==> config.mk <==
export PLATFORM = ihp-sg13g2
export DESIGN_NAME = clk_div_multi
export DESIGN_NICKNAME = d
export VERILOG_FILES = /design/src/rtl/clk_div_pkg.sv /design/src/rtl/clk_div_chan.sv /design/src/rtl/clk_div_multi.sv
export SDC_FILE = /design/constraint.sdc
export NUM_CORES = 1
export LEC_CHECK = 0
export ABC_AREA = 1
export ABC_CLOCK_PERIOD_IN_PS = 5000
export BUFFER_PORTS_ARGS = -buffer_cell sg13g2_buf_4
export CORE_MARGIN = 17
export CORE_UTILIZATION = 60
export CTS_BUF_LIST = sg13g2_buf_4
export CTS_CLUSTER_DIAMETER = 120
export DETAILED_ROUTE_END_ITERATION = 7
export PLACE_DENSITY = 0.78
export SYNTH_ARGS = -nofsm -noshare
export SYNTH_HDL_FRONTEND = slang
export SYNTH_HIERARCHICAL = 1
export SYNTH_SLANG_ARGS = --single-unit
==> constraint.sdc <==
create_clock -name clk -period 5 [get_ports clk]
set_input_delay 0.25 -clock clk [delete_from_list [all_inputs] [get_ports clk]]
set_output_delay 0.25 -clock clk [all_outputs]
set_load 0.01 [all_outputs]
==> src/rtl/clk_div_pkg.sv <==
// Shared defaults and helpers for the multi-channel clock divider.
// The high-phase helper works on 32-bit values, so counter widths are limited to 32.
package clk_div_pkg;

    localparam int CW_DEFAULT      = 26;
    localparam int DEF_DIV_DEFAULT = 100000;

    // Length of the high phase; odd divisors get the extra cycle in the low phase.
    function automatic logic [31:0] high_len(input logic [31:0] d);
        return d >> 1;
    endfunction

endpackage

==> src/rtl/clk_div_chan.sv <==
// One divider channel: active/pending divisor, period counter and registered outputs.
// Divisor changes only land at a wrap or a sync restart, so periods are never cut short.
module clk_div_chan
    import clk_div_pkg::*;
#(
    parameter int CW      = CW_DEFAULT,
    parameter int DEF_DIV = DEF_DIV_DEFAULT
) (
    input  logic          clk,
    input  logic          rst_n,
    input  logic          en,
    input  logic          sync,
    input  logic          load,
    input  logic [CW-1:0] load_div,
    output logic          div_out,
    output logic          tick
);

    localparam logic [CW-1:0] RST_DIV = CW'(DEF_DIV);
    localparam logic [CW-1:0] MIN_DIV = CW'(2);
    localparam logic [CW-1:0] ONE     = CW'(1);

    logic [CW-1:0] act_q, act_d;
    logic [CW-1:0] pend_q, pend_d;
    logic [CW-1:0] cnt_q, cnt_d;
    logic          pending_q, pending_d;
    logic          run_q, run_d;
    logic          div_out_q, div_out_d;
    logic          tick_q, tick_d;

    logic [CW-1:0] pend_n;
    logic          pending_n;
    logic          restart;
    logic [CW-1:0] half;

    always_comb begin
        act_d     = act_q;
        pend_d    = pend_q;
        pending_d = pending_q;
        cnt_d     = '0;
        run_d     = 1'b0;
        restart   = 1'b0;
        pend_n    = load ? load_div : pend_q;
        pending_n = load | pending_q;

        if (!run_q) begin
            // Stopped: a load is applied at once and a valid divisor starts a fresh period.
            if (load) begin
                act_d     = load_div;
                pending_d = 1'b0;
            end
            run_d = en && (act_d >= MIN_DIV);
        end else if (!en) begin
            pend_d    = pend_n;
            pending_d = pending_n;
        end else begin
            restart = sync || (cnt_q == act_q - ONE);
            if (restart) begin
                act_d     = pending_n ? pend_n : act_q;
                pend_d    = pend_n;
                pending_d = 1'b0;
            end else begin
                cnt_d     = cnt_q + ONE;
                pend_d    = pend_n;
                pending_d = pending_n;
            end
            run_d = (act_d >= MIN_DIV);
            if (!run_d) begin
                cnt_d = '0;
            end
        end

        half      = CW'(high_len(32'(act_d)));
        tick_d    = run_d && (cnt_d == '0);
        div_out_d = run_d && (cnt_d < half);
    end

    always_ff @(posedge clk or negedge rst_n) begin
        if (!rst_n) begin
            act_q     <= RST_DIV;
            pend_q    <= RST_DIV;
            pending_q <= 1'b0;
            cnt_q     <= '0;
            run_q     <= 1'b0;
            div_out_q <= 1'b0;
            tick_q    <= 1'b0;
        end else begin
            act_q     <= act_d;
            pend_q    <= pend_d;
            pending_q <= pending_d;
            cnt_q     <= cnt_d;
            run_q     <= run_d;
            div_out_q <= div_out_d;
            tick_q    <= tick_d;
        end
    end

    assign div_out = div_out_q;
    assign tick    = tick_q;

endmodule

==> src/rtl/clk_div_multi.sv <==
// Multi-channel programmable clock divider: decodes divisor loads to one channel
// and fans the phase-align strobe out to all of them.
module clk_div_multi
    import clk_div_pkg::*;
#(
    parameter  int NCH     = 4,
    parameter  int CW      = CW_DEFAULT,
    parameter  int DEF_DIV = DEF_DIV_DEFAULT,
    localparam int CHW     = $clog2(NCH)
) (
    input  logic           clk,
    input  logic           rst_n,
    input  logic [NCH-1:0] en,
    input  logic           sync,
    input  logic           load,
    input  logic [CHW-1:0] load_ch,
    input  logic [CW-1:0]  load_div,
    output logic [NCH-1:0] div_out,
    output logic [NCH-1:0] tick
);

    localparam int unsigned NCH_U = NCH;

    logic load_ok;

    // Indices past the last channel are dropped rather than aliased.
    assign load_ok = load && (32'(load_ch) < NCH_U);

    genvar gi;
    generate
        for (gi = 0; gi < NCH; gi++) begin : g_chan
            logic hit;
            assign hit = load_ok && (load_ch == CHW'(gi));

            clk_div_chan #(
                .CW      (CW),
                .DEF_DIV (DEF_DIV)
            ) u_chan (
                .clk      (clk),
                .rst_n    (rst_n),
                .en       (en[gi]),
                .sync     (sync),
                .load     (hit),
                .load_div (load_div),
                .div_out  (div_out[gi]),
                .tick     (tick[gi])
            );
        end
    endgenerate

endmodule

Word level (Yosys, flattened, before mapping). Cells that the tools add are included.

Word-level logic and storage cells: 172. Output and inout bits: 8. Bits of input ports: 36. Register bits after elaboration: 328.

Muxes and demuxes: 76. Equality and inequality tests: 11. Add/subtract/negate cells: 8. Bitwise logic cells: 4. Reduce and logical (&&, ||, !) cells: 29. Order comparisons: 12.

Operators by type and width (count): 2-to-1 mux 26 bit (52); greater-or-equal comparator 26 x 2 -> 1 bit, second input constant (8); adder 26 x 1 -> 26 bit, second input constant (4); equality test 26 bit (4); zero test 26 bit (4); < comparator 26 x 25 -> 1 bit (4); subtractor 26 x 1 -> 26 bit, second input constant (4); 2-to-1 mux 1 bit (24); logical AND 1 bit (16); inequality test 2 bit, second input constant (4); nonzero test 2 bit (4); equality test 2 bit, second input constant (2); logical OR 1 bit (4); OR 1 bit (4); equality test 2 x 1 -> 1 bit, second input constant (1); zero test 2 bit (1).

Logic depth before layout (Yosys ltp). Gate-level depths: netlist of run 1.

Depth in word-level cells: 13. Depth in mapped cells: 51. Mapped depth without buffers: 51.

Hierarchy. Netlist of run 1, hierarchy kept.

By module, submodules not included: clk_div_chan (g_chan[1].u_chan ...) (instances 3, area each 10889.4 um2, cells an instance 892, sequential area each 4017.1 um2); clk_div_chan (g_chan[0].u_chan) (instances 1, area each 10849.5 um2, cells an instance 893, sequential area each 4017.1 um2); clk_div_multi (instances 1, area each 79.8 um2, cells an instance 8, sequential area each 0.0 um2).

Worst setup path before layout of run 1. OpenSTA, ideal clock, no wires.

Path type: register to register. Start point: reg g_chan[1].u_chan.act_q[1]. End point: reg g_chan[1].u_chan.div_out_q. Arrival time: 3.464 ns. Required time: 4.879 ns. Stages on the path, launching flop included: 39. Clock period less this slack: 3.584 ns. Library setup time: 0.121 ns. Buffers on the path: 6. Setup slack: 1.416 ns. Cells stage by stage: dfrbpq_1 -> buf_8 -> nor2_2 -> nand4_1 -> nor3_2 -> nand4_1 -> buf_2 -> nor3_2 -> nand4_1 -> nor3_2 -> nand3_1 -> buf_2 -> nor3_2 -> nand3_1 -> nand3_1 -> nand2_2 -> nor3_1 -> nand3_1 -> (+3 left out) -> nand2_1 -> nand2_1 -> nand2_2 -> nor2_2 -> nor2b_1 -> nand2_2 -> nand3_1 -> buf_8 -> buf_16 -> nor3_2 -> nand2b_1 -> nand2_1 -> nor3_2 -> nand3b_1 -> nor3_1 -> nand2_2 -> nand2_2 -> a21oi_2.

Longest elaborated chain between the ends: 12. Elaborated cells between the ends (all ways): 22. Those cells by class: add/sub: 1; order compare: 3; eq/ne: 1; mux: 14; reduce/logical: 3.

Ends and longest elaborated chain: from (decl) (RTL line clk_div_chan.sv:23) `logic [CW-1:0] act_q, act_d;`; from (signal assigned) (RTL line clk_div_chan.sv:88) `act_q <= act_d;`; subtractor 26 x 1 -> 26 bit (RTL line clk_div_chan.sv:57) `restart = sync || (cnt_q == act_q - ONE);`; equality test 26 bit (RTL line clk_div_chan.sv:57); logical OR 1 bit (RTL line clk_div_chan.sv:57); 2-to-1 mux 26 bit (RTL line clk_div_chan.sv:58) `if (restart) begin`; 2-to-1 mux 26 bit (RTL line clk_div_chan.sv:53) `end else if (!en) begin`; 2-to-1 mux 26 bit (RTL line clk_div_chan.sv:46) `if (!run_q) begin`; greater-or-equal comparator 26 x 2 -> 1 bit (RTL line clk_div_chan.sv:67) `run_d = (act_d >= MIN_DIV);`; 2-to-1 mux 26 bit * (RTL line clk_div_chan.sv:68) `if (!run_d) begin`; 2-to-1 mux 26 bit * (RTL line clk_div_chan.sv:53); 2-to-1 mux 26 bit * (RTL line clk_div_chan.sv:46); named net g_chan[1].u_chan.cnt_d[21] (RTL line clk_div_chan.sv:25) `logic [CW-1:0] cnt_q, cnt_d;`; < comparator 26 x 25 -> 1 bit * (RTL line clk_div_chan.sv:75) `div_out_d = run_d && (cnt_d < half);`; logical AND 1 bit * (RTL line clk_div_chan.sv:75); named net g_chan[1].u_chan.div_out_d (RTL line clk_div_chan.sv:28) `logic div_out_q, div_out_d;`; to (signal assigned) (RTL line clk_div_chan.sv:93) `div_out_q <= div_out_d;`; to (decl) (RTL line clk_div_chan.sv:28).

The timed path passes the listed nets; every way through them passes the cells marked *. The select of a mux whose other input is x is not followed. A chain may end at the register's enable or synchronous reset.

Worst setup path after layout of run 1.
Start point: reg g_chan[1].u_chan.act_q[1]. End point: reg g_chan[1].u_chan.div_out_q.

Longest elaborated chain between the ends: 12. Elaborated cells between the ends (all ways): 22. Those cells by class: add/sub: 1; order compare: 3; eq/ne: 1; mux: 14; reduce/logical: 3.

Ends and longest elaborated chain (RTL line): subtractor 26 x 1 -> 26 bit (clk_div_chan.sv:57); equality test 26 bit (clk_div_chan.sv:57); logical OR 1 bit (clk_div_chan.sv:57); 2-to-1 mux 26 bit (clk_div_chan.sv:58); 2-to-1 mux 26 bit (clk_div_chan.sv:53); 2-to-1 mux 26 bit (clk_div_chan.sv:46); greater-or-equal comparator 26 x 2 -> 1 bit (clk_div_chan.sv:67); 2-to-1 mux 26 bit (clk_div_chan.sv:68); 2-to-1 mux 26 bit (clk_div_chan.sv:53); 2-to-1 mux 26 bit (clk_div_chan.sv:46); < comparator 26 x 25 -> 1 bit (clk_div_chan.sv:75); logical AND 1 bit * (clk_div_chan.sv:75); named net g_chan[1].u_chan.div_out_d (clk_div_chan.sv:28).

Marks and branches as above.

==> results list, run 1 <==
- Final number of hold-violating endpoints: 0
* Iteration-0 DRC count of the detailed router: 1936
* Post-Route Skew: 0.0203 ns
- For this run, global-route usage on Metal3 was measured as 0.223.
- The H-tree was split into 3 levels.
- After detailed routing, the number of remaining DRC violations is 0.
* Number of nets with antenna violations after detailed routing: 0
* Global-route wire length before repair: 151 mm
- Endpoint type of the worst setup path: flip-flop
- Die boundary height: 304 um
- For this run, the total global-route usage over all layers was measured as 0.134.
* Register clock-pin slew on the reported worst setup and hold paths: 0.06 ns
* Total detailed-routing wirelength: 97.1 mm
* Max-Cap Viols: 0
- Hold WC Path Type: primary input to flip-flop
- Delay of the slowest cell on the worst path: 0.25 ns
- GR Overflow Total: 0
- IO Count: 44
- After synthesis, the netlist uses 33 different library cells.
- For the worst-skew pair, the clock arrives at the later sink with an insertion delay of 0.45 ns.
- Maximum fanout along the worst path: 8
- Of the cells placed in the final design, the portion with a size suffix greater than 1 is 0.0956.
- Yosys warning total: 7
- The initial utilization of the core area, before any placement, comes to 0.612.
* Synthesis-to-layout area growth: 4.32%
- Time the worst path needs with I/O delays and setup: 4.65 ns
- At the end of routability-driven placement, the weighted congestion stood at 0.544.
* Clock Sinks: 328
* Total power draw: 8.73 mW
* Largest net degree at the start of global routing: 9
* Maximum buffer depth of the clock tree: 3
- Timing-limited maximum frequency: 215 MHz
* Leading cell types by total area after synthesis: sg13g2_dfrbpq_1, sg13g2_nand2_1, sg13g2_inv_1
* Most numerous cell types in the synthesized netlist: sg13g2_nand2_1, sg13g2_inv_1, sg13g2_nor2_1, sg13g2_dfrbpq_1, sg13g2_a21oi_1
- For this run, global-route usage on Metal2 was measured as 0.313.
* Number of nets in the synthesized netlist: 3613
- Outcome: finished clean
- Routed length per instance: 25.6 um
- The critical path contains buffers and inverters numbering 6 combined.
- For this run, the leading register cell type out of synthesis is sg13g2_dfrbpq_1.
- In this run the most used layer during global routing was Metal2.
- The most common cell in the synthesized netlist is sg13g2_nand2_1.
- Placeable Area: 71300 um2
- At the placement stage, the worst setup path has a slack of 0.103 ns.
- Setup Viol. Count Final: 0
- TritonCTS clock tree: done
* Number of antenna repair diodes: 0
* Worst Tran Pin Value: 0.357 ns
* Clock Tree Root: sg13g2_buf_4
- Number of nets at the end of the flow: 3830
- Among all stages on the critical path, the largest delay is contributed by sg13g2_dfrbpq_1.
- The final number of max-transition violations came to 0.
* Total power divided by cell area: 192 nW/um2
- Worst ir drop on vdd: 0.00328 V
- Final Worst Setup Slack: 0.352 ns
- Initial DRT Pass Iterations: 7
- Summed over all nets, the half-perimeter wirelength after detailed placement is 78.9 mm.
- Kind of start point of the critical path: flip-flop
- The synthesized netlist occupies a cell area of 43600 um2.
* Fraction of the cycle the final worst path needs: 0.930
* Via-per-instance ratio: 6.40
* Worst Hold Slack: 0.129 ns
- Cell seen most often among critical-path stages: sg13g2_nand2_1
- The share of synthesized area in the top cell type comes to 0.369.
- Average footprint of a synthesized cell: 12.2 um2
- At the worst endpoint, the required time is 5.31 ns.
- Sequential cell area fraction in the yosys report: 0.369
- Global routing usage on Metal4: 0.0119
- The number of max-fanout violations in the final report was 0.
- Counting flops and latches in the post-synthesis netlist gives 328.
- The routed layout has 24327 vias.
- Top delay family on crit path: simple AND/OR/NAND/NOR gates
* Total leakage power: 1780 nW
- The largest total area in the synthesized netlist belongs to sg13g2_dfrbpq_1.
- Across all register-to-register paths, the minimum setup slack is 0.35 ns.
- The cell count after synthesis came out at 3577.
- The floorplan step defined a die boundary enclosing 92200 um2.
* Clock buffers created by TritonCTS: 50
- Data arrives at the worst endpoint at 4.96 ns.
- Tapcells inserted: 0
* Worst setup path class: flip-flop to flip-flop
* Normalized max-slew margin: 0.858
* Row Count: 70
- Total of buffers placed on input and output ports: 43
- The number of global-route vias before repair was 23665.
- DIE WIDTH: 304 um
- The number of antenna violations at the first check in global routing is 0.
-- cell usage in the layout, fill, tap and decap left out, types with 50 or more instances in the layout --
| cell type | Yosys | layout |
|---|---|---|
| sg13g2_nand2_2 | 59 | 59 |
| sg13g2_nor2_1 | 397 | 397 |
| sg13g2_nand2_1 | 815 | 815 |
| sg13g2_inv_1 | 540 | 540 |
| sg13g2_buf_4 | 30 | 106 |
| sg13g2_nand3_1 | 201 | 201 |
| sg13g2_nor2_2 | 70 | 70 |
| sg13g2_nor2b_1 | 60 | 60 |
| sg13g2_a21oi_1 | 225 | 225 |
| sg13g2_nor3_2 | 73 | 73 |
| sg13g2_dfrbpq_1 | 328 | 327 |
| sg13g2_nor3_1 | 50 | 50 |
| sg13g2_buf_1 | 82 | 232 |
| sg13g2_o21ai_1 | 207 | 207 |
| sg13g2_a22oi_1 | 68 | 68 |
| sg13g2_xnor2_1 | 88 | 88 |
| sg13g2_nand4_1 | 51 | 51 |
-- cells by family after synthesis --
| group | synth area share |
|---|---|
| flops | 0.369 |
| xor+xnor | 0.0323 |
| compound gates | 0.120 |
| simple gates | 0.372 |
| buf+inv | 0.106 |
-- cell type report --
cell class,instances,area (um2)
Fill cell,3868,25800
Multi-Input combinational cell,2551,22900
Clock buffer,57,827
Timing Repair Buffer,302,2590
Sequential cell,328,16100
Inverter,561,3100
-- per-stage QoR --
step / util / instance area (um2) / TNS, ns / instances
after CTS: 0.635 / 45200 / 0 / 3771
after global placement: 0.623 / 44400 / 0 / 3714
after detailed placement: 0.623 / 44400 / 0 / 3714
after global routing: 0.638 / 45500 / -0.0463 / 3799
after floorplan: - / 43600 / 0 / 3577
final: 0.638 / 45500 / 0 / 3799
-- flip-flops by register name, indices dropped and copies added, names as in the netlist --
register,count
g_chan.u_chan/pend_q,104
g_chan.u_chan/act_q,104
g_chan.u_chan/pending_q,4
g_chan.u_chan/div_out,4
g_chan.u_chan/tick,4
g_chan.u_chan/cnt_q,104
g_chan.u_chan/run_q,4
-- path summary, 6_finish.rpt --
check / startpoint / endpoint / cells past startpoint
worst max-delay path: g_chan[1].u_chan/act_q[1]$_DFF_PN0_ / g_chan[1].u_chan/div_out$_DFF_PN0_ / 44
worst min-delay path: load_div[23] / g_chan[3].u_chan/pend_q[23]$_DFFE_PN0P_ / 5
worst max register to register: g_chan[1].u_chan/act_q[1]$_DFF_PN0_ / g_chan[1].u_chan/div_out$_DFF_PN0_ / 44
worst min register to register: g_chan[0].u_chan/pend_q[2]$_DFFE_PN0P_ / g_chan[0].u_chan/pend_q[2]$_DFFE_PN0P_ / 2
max in group asynchronous: rst_n / g_chan[0].u_chan/cnt_q[4]$_DFF_PN0_ / 8
min in group asynchronous: rst_n / g_chan[3].u_chan/tick$_DFF_PN0_ / 2
-- power breakdown --
group	internal, mW	switching (mW)	total, mW
sequential	4.38	0.382	4.76
combinational	1.06	1.89	2.94
clock	0.420	0.606	1.03
total	5.86	2.87	8.73
-- worst register-to-register path: cells and delay by family, from the launching register on --
kind | cells | stage delay (ns)
simple gates | 36 | 3.35
buf+inv | 6 | 0.78
flops | 1 | 0.25
compound gates | 2 | 0.13
-- routing by layer --
layer	routed length (um)	vias to the layer above
Metal5	72	-
Metal2	44700	11092
Metal3	44500	1120
Metal1	-	12098
Metal4	7900	17
-- repair_timing --
| item | 4_1_cts | 5_1_grt |
|---|---|---|
| endpoints found under the setup margin | 0 | 8 |
| endpoints found under the hold margin | 0 | 3 |
| resized for setup | 0 | 10 |
| hold buffers | 0 | 1 |
| setup buffers | 0 | 27 |
(Power assumes the default switching activity.)
==> run 2: changes to the inputs <==
==> constraint.sdc (replaced) <==
create_clock -name clk -period 5 [get_ports clk]
set_input_delay 0 -clock clk [delete_from_list [all_inputs] [get_ports clk]]
set_output_delay 0 -clock clk [all_outputs]
set_load 0.01 [all_outputs]
==> results list, run 2 (synthesis results as in run 1) <==
- In the global route stage, Metal3 resource usage came out at 0.225.
- For this configuration, the core starts out at a cell density of 0.612.
- In this run, the number of DRC markers left after iteration 0 of detailed routing was 1893.
* Worst Tran Pin Value: 0.376 ns
- The H-tree was split into 3 levels.
- Counting the buffers created by CTS gives 50.
- Total leakage power: 1770 nW
- In the final layout, the registers with the most flip-flops are g_chan.u_chan/act_q (104), g_chan.u_chan/cnt_q (104), g_chan.u_chan/pend_q (104).
- Data on the critical path arrives at its endpoint at 4.99 ns.
- The critical path is of the flip-flop to flip-flop type.
- Share of post-route cells with drive strength above 1: 0.0930
- TritonCTS built the clock tree.
- STA classifies the critical path startpoint as a flip-flop.
- The flow inserted 0 tap cells.
- Number of max-fanout violations in the final report: 0
- For this run, the slowest stage of the critical path takes 0.25 ns.
* DP Cell Count: 3712
- STA classifies the critical path endpoint as a flip-flop.
* Unrepaired setup endpoints after global routing: true
* Post-Route Utilization: 0.647
* Largest net degree at the start of global routing: 9
- Source-to-sink clock delay at the later pin of the worst-skew pair: 0.45 ns
- The completed layout was analyzed and its total power is 8.75 mW.
* Cell seen most often among critical-path stages: sg13g2_nand2_2
- Register clock-pin slew on the reported worst setup and hold paths: 0.06 ns
* Overall via count from detail_route: 24449
- Number of nets at the end of the flow: 3869
- The flow ran to the end, and the final reports show no timing, DRC or antenna violations.
- Total detailed-routing wirelength: 97.1 mm
* Number of inserted filler cells in the final layout: 3827
* Via count of the first global-routing pass: 23767
- The first TritonRoute pass finished after 5 iterations.
- Required arrival time at the worst endpoint: 5.32 ns
- Number of antenna repair diodes: 0
- The worst pin sits at a relative slew slack of 0.850.
- GR Overflow Total: 0
- The worst hold path belongs to the class primary input to flip-flop.
* Count of non-filler cells in the finished layout: 3838
* Most Used Layer, Global Route: Metal2
* Post-Place Cell Area: 44400 um2
* Combined global-route utilization of all metal layers: 0.135
- Total of buffers placed on input and output ports: 43
* Final HPWL DP: 78.6 mm
* Most common cell after layout, fill and taps aside: sg13g2_nand2_1
- Post-Route Skew: 0.0255 ns
- Post-route standard cell area excluding fillers: 46100 um2
* Number of remaining DRC errors: 0
- Global-route wire length before repair: 152 mm
* Metal2 global-route usage: 0.313
* Via-per-instance ratio: 6.37
- Max-cap violations in this run came to 0.
- In this run the core area contains 70 standard-cell rows.
- The final number of max-transition violations came to 0.
* Timing-limited maximum frequency: 214 MHz
- Time the worst path needs with I/O delays and setup: 4.66 ns
- In this run the remaining antenna-violating nets after routing total 0.
- Synthesis-to-layout area growth: 5.77%
- Total power divided by cell area: 190 nW/um2
* Final number of hold-violating endpoints: 0
- Weighted congestion at the end of routability-driven global placement: 0.541
- Clock Sinks: 328
- Antenna violations before repair: 0
- The top cell types in the final layout, fill and taps aside, are sg13g2_nand2_1, sg13g2_inv_1, sg13g2_nor2_1.
* Setup Viol. Count Final: 0
- Worst ir drop on vdd: 0.00287 V
- Fraction of the cycle the final worst path needs: 0.933
- For this run, global-route usage on Metal4 was measured as 0.0108.
* Clock Tree Root: sg13g2_buf_4
- The die covers 92200 um2.
- Maximum fanout along the worst path: 8
* DIE WIDTH: 304 um
* Maximum buffer depth of the clock tree: 3
* IO Count: 44
- Placeable Area: 71300 um2
- Worst-path cell with the longest stage delay: sg13g2_dfrbpq_1
- Die boundary height: 304 um
* Routed length per instance: 25.3 um
run 2: changes by cell type in the layout (fill, tap and decap cells not counted), sizes merged:
| cell | change |
|---|---|
| buf | +1 |
| dlygate4sd3 | +38 |
run 2: final timing paths:
kind / start / end / slack [ns] / cells after the start
max: g_chan[1].u_chan/act_q[1]$_DFF_PN0_ / g_chan[1].u_chan/div_out$_DFF_PN0_ / 0.34 / 42
min: sync / g_chan[2].u_chan/pending_q$_DFFE_PN0P_ / 0.04 / 5
max reg2reg: g_chan[1].u_chan/act_q[1]$_DFF_PN0_ / g_chan[1].u_chan/div_out$_DFF_PN0_ / 0.34 / 42
min reg2reg: g_chan[3].u_chan/pend_q[22]$_DFFE_PN0P_ / g_chan[3].u_chan/pend_q[22]$_DFFE_PN0P_ / 0.30 / 2
max in group asynchronous: rst_n / g_chan[0].u_chan/tick$_DFF_PN0_ / 3.45 / 8
min in group asynchronous: rst_n / g_chan[3].u_chan/tick$_DFF_PN0_ / 0.16 / 2
run 2: power by group:
| group | switching, mW | internal [mW] | total [mW] |
|---|---|---|---|
| Clock | 0.615 | 0.420 | 1.04 |
| Combinational | 1.88 | 1.07 | 2.96 |
| Sequential | 0.380 | 4.38 | 4.76 |
| Total | 2.88 | 5.87 | 8.75 |
run 2: layout make-up:
class	count	area, um2	share of cell area
inverter	561	3100	0.0671
timing repair buffer	341	3210	0.0696
sequential	328	16100	0.348
multi-input combinational	2551	22900	0.497
clock buffer	57	827	0.0179
run 2: repair_timing:
action,4_1_cts,5_1_grt
endpoints found under the hold margin,146,0
endpoints found under the setup margin,0,9
hold buffers,39,0
resized for setup,0,7
setup buffers,0,30
run 2: critical path: cells and delay by family (launching register included):
kind                   cells  cell delay, ns
AND/OR/NAND/NOR           32            3.11
flip-flops                 1            0.25
AO/OA/AOI/OAI              3            0.22
buffers and inverters      7            0.97
run 2: stage by stage:
| step | hold slack, ns | setup slack, ns | setup TNS, ns |
|---|---|---|---|
| floorplan | 0.0970 | 1.42 | 0 |
| global placement | 0.226 | 0.159 | 0 |
| detailed placement | 0.227 | 0.100 | 0 |
| CTS | 0.0238 | 0.0606 | 0 |
| global route | 0.0451 | -0.179 | -0.269 |
| finish | 0.0446 | 0.336 | 0 |
run 2: metal layers:
layer	share of wire	wire length (um)	vias up
Metal1	-	-	12190
Metal4	0.084	8150	18
Metal5	0.00067	65	-
Metal3	0.46	44600	1091
Metal2	0.46	44300	11150
==> run 3: changes to the inputs <==
--- a/config.mk
+++ b/config.mk
@@ -7,13 +7,13 @@
 export LEC_CHECK = 0
 export ABC_AREA = 1
 export ABC_CLOCK_PERIOD_IN_PS = 5000
-export BUFFER_PORTS_ARGS = -buffer_cell sg13g2_buf_4
 export CORE_MARGIN = 17
 export CORE_UTILIZATION = 60
 export CTS_BUF_LIST = sg13g2_buf_4
 export CTS_CLUSTER_DIAMETER = 120
 export DETAILED_ROUTE_END_ITERATION = 7
-export PLACE_DENSITY = 0.78
+export DONT_BUFFER_PORTS = 1
+export PLACE_DENSITY = 0.79
 export SYNTH_ARGS = -nofsm -noshare
 export SYNTH_HDL_FRONTEND = slang
 export SYNTH_HIERARCHICAL = 1
==> results list, run 3 (synthesis results as in run 1) <==
- Time the worst path needs with I/O delays and setup: 4.68 ns
* Normalized max-slew margin: 0.807
- Overall via count from detail_route: 24790
- Register clock-pin slew on the reported worst setup and hold paths: 0.06 ns
* Largest net degree at the start of global routing: 297
- STA classifies the critical path endpoint as a flip-flop.
- Effective utilization at floorplan: 0.612
- The number of global-route vias before repair is 23197.
- The die is 304 um tall.
- Of the available clock period, the critical path in the final layout requires 0.936.
- STA puts the critical path data required time at 5.32 ns.
- Weighted congestion at the end of routability-driven global placement: 0.581
- Worst ir drop on vdd: 0.00439 V
- Across every metal layer, demand over resource in global routing totals 0.135.
- Kind of start point of the critical path: flip-flop
- Number of nets at the end of the flow: 3806
- Final number of hold-violating endpoints: 185
- Most common cell after layout, fill and taps aside: sg13g2_nand2_1
- Clock Sinks: 328
* Max-Cap Viols: 0
* Seq pwr share: 0.545
* Total leakage power: 1810 nW
- Final Worst Setup Slack: 0.318 ns
* Maximum fanout along the worst path: 6
- Post-Route Skew: 0.0178 ns
* Net switching power of the design: 2.87 mW
- Number of max-fanout violations in the final report: 0
- Post-route standard cell area excluding fillers: 45400 um2
- Total of buffers placed on input and output ports: 0
- Placeable Area: 71300 um2
- Worst Tran Pin Value: 0.483 ns
- Buffers inserted during clock tree synthesis total 50.
* Number of inserted filler cells in the final layout: 3782
- Wires add up to 98.0 mm.
* Via-per-instance ratio: 6.57
- Total die area: 92200 um2
- Iteration-0 DRC count of the detailed router: 1811
* Leading cell types in the layout, fill and taps excluded: sg13g2_nand2_1, sg13g2_inv_1, sg13g2_nor2_1
- 44 I/O pins were placed.
- The run finished, with violations left.
* Number of antenna repair diodes: 0
* Routed length per instance: 26.0 um
- The final number of max-transition violations is 0.
- The share of total power dissipated in the clock network is 0.120.
- Counting along the longest clock path gives a buffer depth of 3.
* Clock Tree Root: sg13g2_buf_4
- Worst-path cell with the longest stage delay: sg13g2_dfrbpq_1
* Timing-limited maximum frequency: 214 MHz
- The checks that failed: hold timing.
- CTS built an H-tree with a depth of 3.
- In the final layout, the share of cells above drive strength 1 is 0.0874.
- Summed over all layers, the global routing overflow is 0.
- In this run the horizontal extent of the chip is 304 um.
* Internal power: 5.86 mW
- Biggest regs: g_chan.u_chan/act_q (104), g_chan.u_chan/cnt_q (104), g_chan.u_chan/pend_q (104)
- Final HPWL DP: 75.4 mm
- Hold WC Path Type: primary input to asynchronous set/reset pin
- At the worst endpoint, the arrival time is 5.00 ns.
- Row Count: 70
- Cell seen most often among critical-path stages: sg13g2_nand2_2
- Synthesis-to-layout area growth: 4.16%
* Unrepaired setup endpoints after global routing: true
- TritonCTS built the clock tree.
- Post-Place Cell Area: 43400 um2
* Worst setup path class: flip-flop to flip-flop
- Total power divided by cell area: 192 nW/um2
* Delay of the slowest cell on the worst path: 0.24 ns
- The later pin in the worst-skew pair is clocked with a latency of 0.44 ns.
- For this run, design rule violations remaining after detail routing come to 0.
* Post-Place Setup Slack: 0.0598 ns
- Tapcells inserted: 0
- The number of antenna violations at the first check in global routing came to 1.
- Number of nets with antenna violations after detailed routing: 0
- Setup violations remaining at the end of the flow were counted as 0.
- Combinational group share of total power: 0.335
* Sw frac: 0.329
- Initial DRT Pass Iterations: 5
- Global-route wire length before repair: 151 mm
- Hold timing on the final database bottoms out at a slack of -0.243 ns.
[run 3: power by group through the flow]
stage | registers (mW) | logic, mW | clock network, mW
after detailed placement | 4.81 | 2.75 | 0
after global routing | 4.82 | 3.26 | 1.14
after CTS | 4.76 | 2.81 | 1.04
final | 4.76 | 2.93 | 1.04
after floorplan | 4.67 | 2.16 | 0
after global placement | 4.79 | 2.66 | 0
[run 3: worst max-delay path: cells and delay by family, from the launching register on]
family / cells / cell delay (ns)
DFF: 1 / 0.24
and+or+nand+nor: 33 / 3.39
buffers and inverters: 8 / 0.81
AOI/OAI and AO/OA: 2 / 0.13
[run 3: worst paths after layout]
check                      cells past startpoint                                      to                              startpoint  slack, ns
max in group asynchronous                      3    g_chan[3].u_chan/act_q[21]$_DFF_PN0_                                   rst_n       4.36
min in group clk                               5  g_chan[1].u_chan/pending_q$_DFFE_PN0P_                                    sync       0.02
setup / recovery                              43      g_chan[2].u_chan/div_out$_DFF_PN0_     g_chan[2].u_chan/act_q[1]$_DFF_PN0_       0.32
hold / removal                                 0    g_chan[3].u_chan/act_q[12]$_DFF_PN0_                                   rst_n      -0.24
hold reg to reg                                2  g_chan[0].u_chan/pend_q[0]$_DFFE_PN0P_  g_chan[0].u_chan/pend_q[0]$_DFFE_PN0P_       0.30
setup reg to reg                              43      g_chan[2].u_chan/div_out$_DFF_PN0_     g_chan[2].u_chan/act_q[1]$_DFF_PN0_       0.32
[run 3: per-stage QoR]
| step | instances | hold slack [ns] | TNS (ns) | power, mW | util |
|---|---|---|---|---|---|
| 3_3_place_gp | 3615 | 0.175 | 0 | 7.45 | 0.609 |
| 6_report | 3775 | -0.243 | 0 | 8.74 | 0.637 |
| 5_1_grt | 3775 | 0.00156 | -0.158 | 9.21 | 0.637 |
| 3_5_place_dp | 3615 | 0.175 | 0 | 7.55 | 0.609 |
| 4_1_cts | 3710 | 0.00960 | 0 | 8.60 | 0.629 |
| 2_1_floorplan | 3577 | 0.0970 | 0 | 6.83 | - |
[run 3: repair_timing]
action                     in CTS  in global routing
hold buffers                   38                  0
resized for setup               0                 16
setup buffers                   0                 60
setup endpoints to repair       0                  8
hold endpoints to repair      248                  0
[run 3: layout make-up]
| cell class | instances | area [um2] | share of cell area |
|---|---|---|---|
| Sequential cell | 328 | 16100 | 0.354 |
| Timing Repair Buffer | 278 | 2510 | 0.0554 |
| Inverter | 561 | 3100 | 0.0682 |
| Multi-Input combinational cell | 2551 | 22900 | 0.504 |
| Clock buffer | 57 | 827 | 0.0182 |
[run 3: metal layers]
layer	routed length, um	track usage	part of all wire	vias up
Metal1	-	-	-	12053
Metal2	46200	0.331	0.47	11366
Metal3	43300	0.215	0.44	1341
Metal4	8400	0.00538	0.086	30
Metal5	109	0	0.0011	-
